### config.mk
export PLATFORM = ihp-sg13g2
export DESIGN_NAME = clock_divider
export DESIGN_NICKNAME = d
export VERILOG_FILES = /design/src/rtl/clock_divider.sv
export SDC_FILE = /design/constraint.sdc
export NUM_CORES = 1
export LEC_CHECK = 0
export BUFFER_PORTS_ARGS = -buffer_cell sg13g2_buf_2
export CELL_PAD_IN_SITES_DETAIL_PLACEMENT = 1
export CELL_PAD_IN_SITES_GLOBAL_PLACEMENT = 2
export CORE_AREA = 20 20 83 86
export DETAILED_ROUTE_END_ITERATION = 10
export DIE_AREA = 0 0 103 106
export PLACE_DENSITY = 0.3
export SYNTH_ARGS = -nofsm -noshare
export SYNTH_HDL_FRONTEND = slang
export SYNTH_SLANG_ARGS = --single-unit
export TNS_END_PERCENT = 1
### constraint.sdc
create_clock -name clk_FPGA -period 0.81 [get_ports clk_FPGA]
set_clock_uncertainty 0.2 [all_clocks]
set_input_delay 0.0405 -clock clk_FPGA [delete_from_list [all_inputs] [get_ports clk_FPGA]]
set_output_delay 0.0405 -clock clk_FPGA [all_outputs]
set_load 0.02 [all_outputs]
### src/rtl/clock_divider.sv
// -----------------------------------------------------------------------------
// clock_divider
//
// Purpose
//   Produces a 50%-duty square wave at clk_FPGA / (2 * MAXIMUM_VALUE). A single
//   wrap-around counter marks out each half period, and a toggle flop flips the
//   output at the end of every half period. Intended to be fed directly by the
//   board oscillator and used as a low-rate tick or enable.
//
// Parameters
//   FREQUENCY          desired output frequency in Hz
//   REFERENCE_CLOCK    frequency of clk_FPGA in Hz
//   MAXIMUM_VALUE      half-period length in clk_FPGA cycles (truncated ratio)
//   NBITS_FOR_COUNTER  half-period counter width
//
// Ports
//   clk_FPGA      in   1  reference clock, all logic on its rising edge
//   reset         in   1  synchronous, active-high reset
//   clock_signal  out  1  divided clock, driven straight from a flop
// -----------------------------------------------------------------------------

package clock_divider_pkg;

    // Smallest n such that 2**n > x, so an n-bit counter can hold 0..x.
    // Examples: 5 -> 3, 4 -> 3, 1 -> 1.
    function automatic int ceil_log2(input int x);
        int n;
        n = 0;
        while ((64'd1 << n) <= 64'(x)) begin
            n++;
        end
        return n;
    endfunction

endpackage

module clock_divider
    import clock_divider_pkg::*;
#(
    parameter int FREQUENCY         = 5_000_000,
    parameter int REFERENCE_CLOCK   = 50_000_000,
    parameter int MAXIMUM_VALUE     = (REFERENCE_CLOCK / FREQUENCY) / 2,
    parameter int NBITS_FOR_COUNTER = ceil_log2(MAXIMUM_VALUE)
) (
    input  logic clk_FPGA,
    input  logic reset,
    output logic clock_signal
);

    // -------------------------------------------------------------------------
    // Elaboration-time legality checks
    // -------------------------------------------------------------------------
    if (MAXIMUM_VALUE < 1) begin : g_bad_ratio
        $error("clock_divider: MAXIMUM_VALUE=%0d < 1 (FREQUENCY too high for REFERENCE_CLOCK)",
               MAXIMUM_VALUE);
    end

    if (NBITS_FOR_COUNTER < ceil_log2(MAXIMUM_VALUE)) begin : g_bad_width
        $error("clock_divider: NBITS_FOR_COUNTER=%0d too narrow for MAXIMUM_VALUE=%0d",
               NBITS_FOR_COUNTER, MAXIMUM_VALUE);
    end

    // -------------------------------------------------------------------------
    // Constants sized to the counter so the terminal compare uses full width
    // -------------------------------------------------------------------------
    localparam logic [NBITS_FOR_COUNTER-1:0] CountLast = NBITS_FOR_COUNTER'(MAXIMUM_VALUE - 1);
    localparam logic [NBITS_FOR_COUNTER-1:0] CountOne  = NBITS_FOR_COUNTER'(1);
    localparam logic [NBITS_FOR_COUNTER-1:0] CountZero = '0;

    // -------------------------------------------------------------------------
    // State
    // -------------------------------------------------------------------------
    logic [NBITS_FOR_COUNTER-1:0] count_q;
    logic [NBITS_FOR_COUNTER-1:0] count_d;
    logic                         clock_signal_q;
    logic                         clock_signal_d;
    logic                         half_period_done;

    // -------------------------------------------------------------------------
    // Next-state logic
    // -------------------------------------------------------------------------
    // The counter wraps at MAXIMUM_VALUE-1, so it can never reach 2**NBITS and
    // no overflow path exists.
    assign half_period_done = (count_q == CountLast);

    always_comb begin
        // NOTE: every signal gets a default first so no path leaves it unassigned,
        // which would otherwise infer a latch.
        count_d        = count_q + CountOne;
        clock_signal_d = clock_signal_q;

        if (half_period_done) begin
            count_d        = CountZero;
            clock_signal_d = ~clock_signal_q;
        end
    end

    // -------------------------------------------------------------------------
    // Registers
    // -------------------------------------------------------------------------
    // Reset is sampled only on the clock edge and takes priority over counting;
    // there is no partial-period memory across a reset.
    always_ff @(posedge clk_FPGA) begin
        // NOTE: sequential state uses non-blocking assignments so every flop
        // samples its input from before the edge, independent of statement order.
        if (reset) begin
            count_q        <= CountZero;
            clock_signal_q <= 1'b0;
        end else begin
            count_q        <= count_d;
            clock_signal_q <= clock_signal_d;
        end
    end

    // Output comes straight from a flop, so it is glitch-free.
    assign clock_signal = clock_signal_q;

endmodule

==> results of run 1 <==
-- worst max-delay path: stages (launching register included) --
cell and delay, ns:
dfrbpq_2 0.18, nand2b_2 0.11, or3_1 0.15, a21oi_2 0.07
-- state kept, by name (all words and copies together), names as in the netlist --
register	flops
count_q	3
clock_signal	1
-- routing by layer --
layer   GRT usage  wire length (um)  up-vias
Metal4          0                 0        0
Metal2    0.02575               393       45
Metal1          -                 -       76
Metal5          0                 0        -
Metal3    0.01086               167        0
-- per-stage QoR --
stage	setup TNS (ns)	area (um^2)	total power, W	setup WS [ns]	hold WS [ns]
global placement	0	384.7	0.0003579	0.005758	-0.005694
CTS	-0.03355	424.6	0.0005006	-0.03355	-0.1511
global route	-0.05726	426.4	0.0005160	-0.05039	-0.1595
finish	-0.02256	426.4	0.0004975	-0.02256	-0.1550
floorplan	0	352.0	0.0003414	0.007638	-0.1068
detailed placement	-0.02868	384.7	0.0003601	-0.02868	-0.001515
-- layout make-up --
cell class                 instances  area share
multi-input combinational         12      0.3064
clock buffer                       4     0.08085
tie                                4     0.06809
timing repair buffer               4     0.07660
sequential                         4      0.4681
-- power by group through the flow --
stage	clock [W]	sequential, W	combinational (W)
2_1_floorplan	0	0.000312	0.0000296
3_3_place_gp	0	0.000310	0.0000477
3_5_place_dp	0	0.000311	0.0000492
4_1_cts	0.000141	0.000308	0.0000511
5_1_grt	0.000149	0.000312	0.0000553
6_report	0.000138	0.000310	0.0000501
-- kinds of logic after synthesis --
logic type | after synthesis | synth area share
flip-flops | 4 | 0.5967
AO/OA/AOI/OAI | 4 | 0.1105
AND/OR/NAND/NOR | 6 | 0.1823
other | 1 | 0.02210
XOR/XNOR | 2 | 0.08840
-- placed cells by master (no fill, tap or decap) --
cell type	instances
nand2b_2	1
and2_1	1
dfrbpq_1	2
o21ai_1	1
buf_1	3
xnor2_1	2
tiehi	4
or3_1	1
a21oi_1	2
a21oi_2	1
dfrbpq_2	2
buf_2	5
nor2_1	2
or2_1	1
-- what timing repair did --
item                       in CTS  in global routing
resized for setup               1                  1
setup endpoints to repair       1                  2
hold endpoints to repair        4                  4
-- synth_stat cells --
cell type / n / share of area
nor2_1: 2 / 0.044
nand2b_2: 1 / 0.044
tiehi: 1 / 0.022
or2_1: 1 / 0.028
xnor2_1: 2 / 0.088
or3_1: 1 / 0.039
and2_1: 1 / 0.028
a21oi_1: 3 / 0.083
o21ai_1: 1 / 0.028
dfrbpq_1: 4 / 0.60
-- worst paths after layout --
check,from,end,cells past startpoint
setup / recovery,count_q[1],clock_signal,3
hold reg to reg,count_q[0],count_q[2],1
setup reg to reg,count_q[1],clock_signal,3
hold / removal,reset,clock_signal,2
==> reports/metrics.cfg, run 1 <==
[outcome]
outcome=finished with violations
violations=hold timing, setup timing

[job]
maxCapViolations=0

[timing]
max_slew_margin=0.9572
finalCriticalPeriod_ns=0.8326
setup_ws_ns=-0.02256
rsz0062_at_grt=true
fin_crit_sh=1.028
maxSlewViolCount=0
hold_ws_ns=-0.1550
hold_viol_final=4
worst_pin_slew_ns=0.1074
drv_fanout=0
finalSetupViolCount=1
fmax_mhz=1201

[power_and_ir_drop]
seq_power_share=0.623
power.density_mw_per_mm2=1167
p_comb_frac=0.101
p_clk_frac=0.277
ir_worst_vdd_mv=1.657
p_int_w=0.0004109
sw_frac_of_total=0.1735
p_leak_nw=205.8
netSwitchingPower_w=0.00008632

[setup_path]
endpoint_kind=flop
reg2reg_slack_ns=-0.02
critPathKind=flop to flop
worst_ep_required_time_ns=0.63
cp-start-kind=flop
crit_fanout=3
crit_arrival_ns=0.65

[clock_network]
cts_tree=done
clock_path_buffers=2
post-cts-setup-buffers=0
cts_buffers=3
path_clk_slew_ns=0.03
clock_sinks=4
htree_levels=1
cts_root_buffer=buf_2
insertion_delay_ns=0.14

[yosys]
syn_avg_cell_area_um2=19.32
synthDistinctLibCells=10
synth_seq_cells=4
yosysSeqAreaShare=0.5967
synthCells=17
synth_warnings=1
netlist_area_um2=328.4

[final_layout]
antenna_cells=0
nets=31
fillers=302
area_delta_synth_final_pct=29.83
drive_gt1_frac=0.3214
regArea_um2=199.6
final_cells=28
multi_input_area_um2=130.6
postLayoutCoreUtil=0.1130

[global_route]
grt_pass1_vias=122
grt.overflow.total=0
grt_max_degree=7
antenna_found_initial=0
grtUsageTotal=0.008573
grt_pass1_wl_um=799

[route]
vias=121
drt-pass1-iter-count=1
drt-vias-per-instance=4.321
drtIter0Drc=0
drtAntennaViolNets=0
wl_per_cell_um=20.04
wirelength_um=561
drc=0

[die]
die_x_um=103
nWellTaps=0
dieArea_mm2=0.01092
coreArea_mm2=0.003774
placementRows=16
initial_utilization=0.08702
dieHeight_um=106
io-pin-count=3

[min_path]
min_path_type=input pin to flop

[place]
io_buffers=2
place_inst=24
gp_congestion=0.4531
hpwl_um=475.3

(Power assumes the default switching activity.)
==> run 2, diff against run 1 <==
Settings changed: ABC_AREA set to 1, PLACE_DENSITY 0.3 to 0.31.
==> reports/metrics.cfg, run 2 <==
[outcome]
outcome=finished with violations
violations=hold timing

[setup_path]
reg2reg_depth=4
cp-start-kind=flop
critPathKind=flop to flop
reg2reg_slack_ns=0.03
endpoint_kind=flop
r2r_start=count_q[0]
crit_fanout=3
worst_ep_required_time_ns=0.63
r2r_end=clock_signal
crit_arrival_ns=0.60

[power_and_ir_drop]
power.density_mw_per_mm2=1099
ir_worst_vdd_mv=1.050
p_total_w=0.0004488
p_leak_nw=206.7

[die]
dieArea_mm2=0.01092
die_x_um=103
dieHeight_um=106
placementRows=16
nWellTaps=0
io-pin-count=3
initial_utilization=0.08798
coreArea_mm2=0.003774

[place]
hpwl_um=397.7
io_buffers=2
gp_congestion=0.4531
preCtsSetupSlack_ns=0.01627

[final_layout]
nets=32
largest_reg_flops=3
area_delta_synth_final_pct=22.95
drive_gt1_frac=0.3571
final_cell_mix=5 x buf_2, 4 x tiehi, 3 x nand2_1, 3 x dfrbpq_1
top_register=count_q
antenna_cells=0
layout_commonest_cell=buf_2

[route]
drt-vias-per-instance=4.464
drtIter0Drc=15
vias=125
wl_per_cell_um=18.43
drc=0
wirelength_um=516
drtAntennaViolNets=0
drt-pass1-iter-count=2

[clock_network]
cts_root_buffer=buf_2
htree_levels=1
cts_buffers=3
cts_tree=done
path_clk_slew_ns=0.03
clock_sinks=4
insertion_delay_ns=0.14
clock_path_buffers=2

[timing]
max_slew_margin=0.9688
worst_pin_slew_ns=0.07823
hold_ws_ns=-0.1677
finalCriticalPeriod_ns=0.7780
finalSetupViolCount=0
fmax_mhz=1285
drv_fanout=0
rsz0062_at_grt=true
setup_ws_ns=0.03196
fin_crit_sh=0.9605
maxSlewViolCount=0
hold_viol_final=4

[global_route]
grt_pass1_wl_um=813
grt.overflow.total=0
antenna_found_initial=0
grt_max_degree=4
grtUsageTotal=0.008477
grt_pass1_vias=147

[min_path]
whs_endpoint=count_q[1]
min_path_type=input pin to flop
hp-start=reset
hold_depth=2

[yosys]
synth.top_cells.by_count=4 x dfrbpq_1, 3 x nand2_1, 2 x inv_1, 2 x nor2_1
synthDistinctLibCells=12
synth_area_leaders=dfrbpq_1 59%, nand2_1 6.6%, nand2b_2 4.4%
yosysSeqAreaShare=0.5902
synth-main-ff-cell=dfrbpq_1
synthCells=19
synth_seq_cells=4
synth.largest_area_cell=dfrbpq_1
synth.top_cell.area_share=0.5902
synth_warnings=1
netlist_area_um2=332.0
syn_avg_cell_area_um2=17.48
yosysMostFrequentCell=dfrbpq_1

[job]
maxCapViolations=0

[run 2: power breakdown]
part | switching [W] | total [W] | internal, W
registers | 0.00000696 | 0.000293 | 0.000286
logic | 0.0000168 | 0.0000326 | 0.0000158
clock network | 0.0000506 | 0.000123 | 0.0000722
[run 2: worst max path at each step]
| stage | to | cells after the start | start |
|---|---|---|---|
| final | clock_signal | 4 | count_q[0] |
| after detailed placement | clock_signal | 4 | count_q[0] |
| after floorplan | clock_signal | 4 | count_q[0] |
| after global routing | count_q[2] | 3 | count_q[1] |
| after CTS | clock_signal | 4 | count_q[0] |
| after global placement | count_q[2] | 3 | count_q[0] |
[run 2: routing by layer]
| metal | GRT usage | up-vias | wire length, um | share of wire |
|---|---|---|---|---|
| Metal1 | - | 74 | - | - |
| Metal5 | 0 | - | 0 | 0 |
| Metal4 | 0 | 0 | 0 | 0 |
| Metal3 | 0.008229 | 0 | 124 | 0.24 |
| Metal2 | 0.02897 | 51 | 392 | 0.76 |
[run 2: final cells by class]
type	count	area (um^2)
clock buffers	3	27.22
fillers	301	3366
inverters	2	10.89
multi-input cells	12	117.9
flip-flops and latches	4	197.8
tie cells	4	29.03
repair buffers	3	25.40
[run 2: cell families (layout without fill, tap and decap cells)]
| family | Yosys count | in the layout | synth area share |
|---|---|---|---|
| other cells | 1 | 4 | 0.02186 |
| xor+xnor | 1 | 1 | 0.04372 |
| flops | 4 | 4 | 0.5902 |
| simple gates | 11 | 11 | 0.3115 |
| buf+inv | 2 | 8 | 0.03279 |
[run 2: timing repair]
item / in CTS / in global routing
gates resized for setup: 0 / 1
endpoints found under the hold margin: 4 / 4
setup endpoints to repair: 1 / 2
setup buffers: 0 / 1
pin swaps: 1 / 1
cloned: 0 / 0
[run 2: critical path, stage by stage (launching register included)]
cell      delay (ns)
dfrbpq_2        0.19
nor2_2          0.08
nand2_2         0.07
nand2b_2        0.03
nor2b_2         0.09
[run 2: per-stage QoR]
stage	utilization	instances	hold slack [ns]	setup TNS [ns]	area (um^2)
3_3_place_gp	0.09856	24	-0.02438	0	372.0
3_5_place_dp	0.09856	24	-0.02170	0	372.0
4_1_cts	0.1058	27	-0.1663	0	399.2
6_report	0.1082	28	-0.1677	0	408.2
2_1_floorplan	-	22	-0.1008	0	353.8
5_1_grt	0.1082	28	-0.1739	-0.03032	408.2
==> run 3, diff against run 2 <==
Settings changed: PLACE_DENSITY 0.31 to 0.3.
Clock period 0.81 ns to 0.8 ns, I/O delays scaled along.
==> reports/metrics.cfg, run 3 (synthesized netlist as in run 2, its figures left out) <==
[outcome]
outcome=finished with violations
violations=hold timing

[global_route]
grtUsageTotal=0.009344
grt_pass1_vias=150
grt_max_degree=4
grt.overflow.total=0
grt_pass1_wl_um=849
antenna_found_initial=0

[clock_network]
clock_path_buffers=2
cts_buffers=3
clock_sinks=4
path_clk_slew_ns=0.03
cts_root_buffer=buf_2
insertion_delay_ns=0.14
htree_levels=1
post-cts-setup-buffers=0
cts_tree=done

[final_layout]
fillers=300
drive_gt1_frac=0.3704
layout_commonest_cell=buf_2
nets=31
fin_area_um2=401.0
multi_input_area_um2=117.9
largest_reg_flops=3
top_register=count_q
area_delta_synth_final_pct=20.76
regArea_um2=197.8
final_cell_mix=5 x buf_2, 4 x tiehi, 3 x nand2_1, 3 x dfrbpq_1
antenna_cells=0

[setup_path]
slowest_delay_ns=0.19
critPathKind=flop to flop
crit_arrival_ns=0.61
endpoint_kind=flop
worst_ep_required_time_ns=0.62
cp-start-kind=flop
crit_fanout=3
crit_chain=nor2_2 -> nand2_2 -> nand2b_2 -> nor2b_2
slowest_stage=dfrbpq_2

[power_and_ir_drop]
ir_worst_vdd_mv=1.002
p_leak_nw=207.4
p_total_w=0.0004511
power.density_mw_per_mm2=1125

[route]
wl_per_cell_um=19.07
drtIter0Drc=4
drt-pass1-iter-count=2
drc=0
drt-vias-per-instance=4.370
drtAntennaViolNets=0
wirelength_um=515
vias=118

[timing]
max_slew_margin=0.9638
setup-tns-final_ns=0
finalSetupViolCount=0
hold_viol_final=4
fmax_mhz=1273
finalCriticalPeriod_ns=0.7855
drv_fanout=0
maxSlewViolCount=0
rsz0062_at_grt=true
hold_ws_ns=-0.1727
fin_crit_sh=0.9819
worst_pin_slew_ns=0.09074

[min_path]
min_path_type=input pin to flop

[die]
placementRows=16
initial_utilization=0.08798
dieArea_mm2=0.01092
die_x_um=103
io-pin-count=3
nWellTaps=0
coreArea_mm2=0.003774
dieHeight_um=106

[place]
io_buffers=2
hpwl_um=430.6
placed_cell_area_um2=372.0
gp_congestion=0.4694

[job]
maxCapViolations=0

[run 3: cell count changes in the layout (fill, tap and decap cells not counted), sizes merged]
cell	delta
buf	-1
[run 3: metrics by stage]
stage	setup WS (ns)	utilization	hold WS, ns	cells
2_1_floorplan	0.05653	-	-0.1013	22
3_3_place_gp	0.006628	0.09856	-0.02815	24
5_1_grt	-0.007000	0.1063	-0.1837	27
6_report	0.01450	0.1063	-0.1727	27
4_1_cts	0.01200	0.1063	-0.1762	27
3_5_place_dp	-0.001729	0.09856	-0.02948	24
[run 3: final timing paths]
check | startpoint | slack, ns | cells past startpoint | endpoint
max | count_q[0] | 0.01 | 4 | clock_signal
min | reset | -0.17 | 2 | count_q[1]
max reg2reg | count_q[0] | 0.01 | 4 | clock_signal
min reg2reg | count_q[0] | 0.06 | 1 | count_q[0]
[run 3: layout make-up]
| class | instances | area share |
|---|---|---|
| Timing Repair Buffer | 2 | 0.04525 |
| Tie cell | 4 | 0.07240 |
| Inverter | 2 | 0.02715 |
| Sequential cell | 4 | 0.4932 |
| Multi-Input combinational cell | 12 | 0.2941 |
| Clock buffer | 3 | 0.06787 |
[run 3: worst max-delay path, delay by kind of cell, from the launching register on]
kind / cells / cell delay [ns]
DFF: 1 / 0.19
and+or+nand+nor: 4 / 0.27
[run 3: power by group]
group          internal (W)  switching [W]
registers          0.000290     0.00000729
logic             0.0000141      0.0000159
clock network     0.0000731      0.0000506
total              0.000377      0.0000738
[run 3: timing repair]
action / in CTS / in global routing
endpoints found under the setup margin: 2 / 2
resized for setup: 1 / 0
pin swaps: 1 / 0
hold endpoints to repair: 4 / 4
[run 3: routing by layer]
metal | GRT usage | routed length, um
Metal3 | 0.01646 | 259
Metal4 | 0 | 0
Metal2 | 0.02161 | 256
Metal5 | 0 | 0
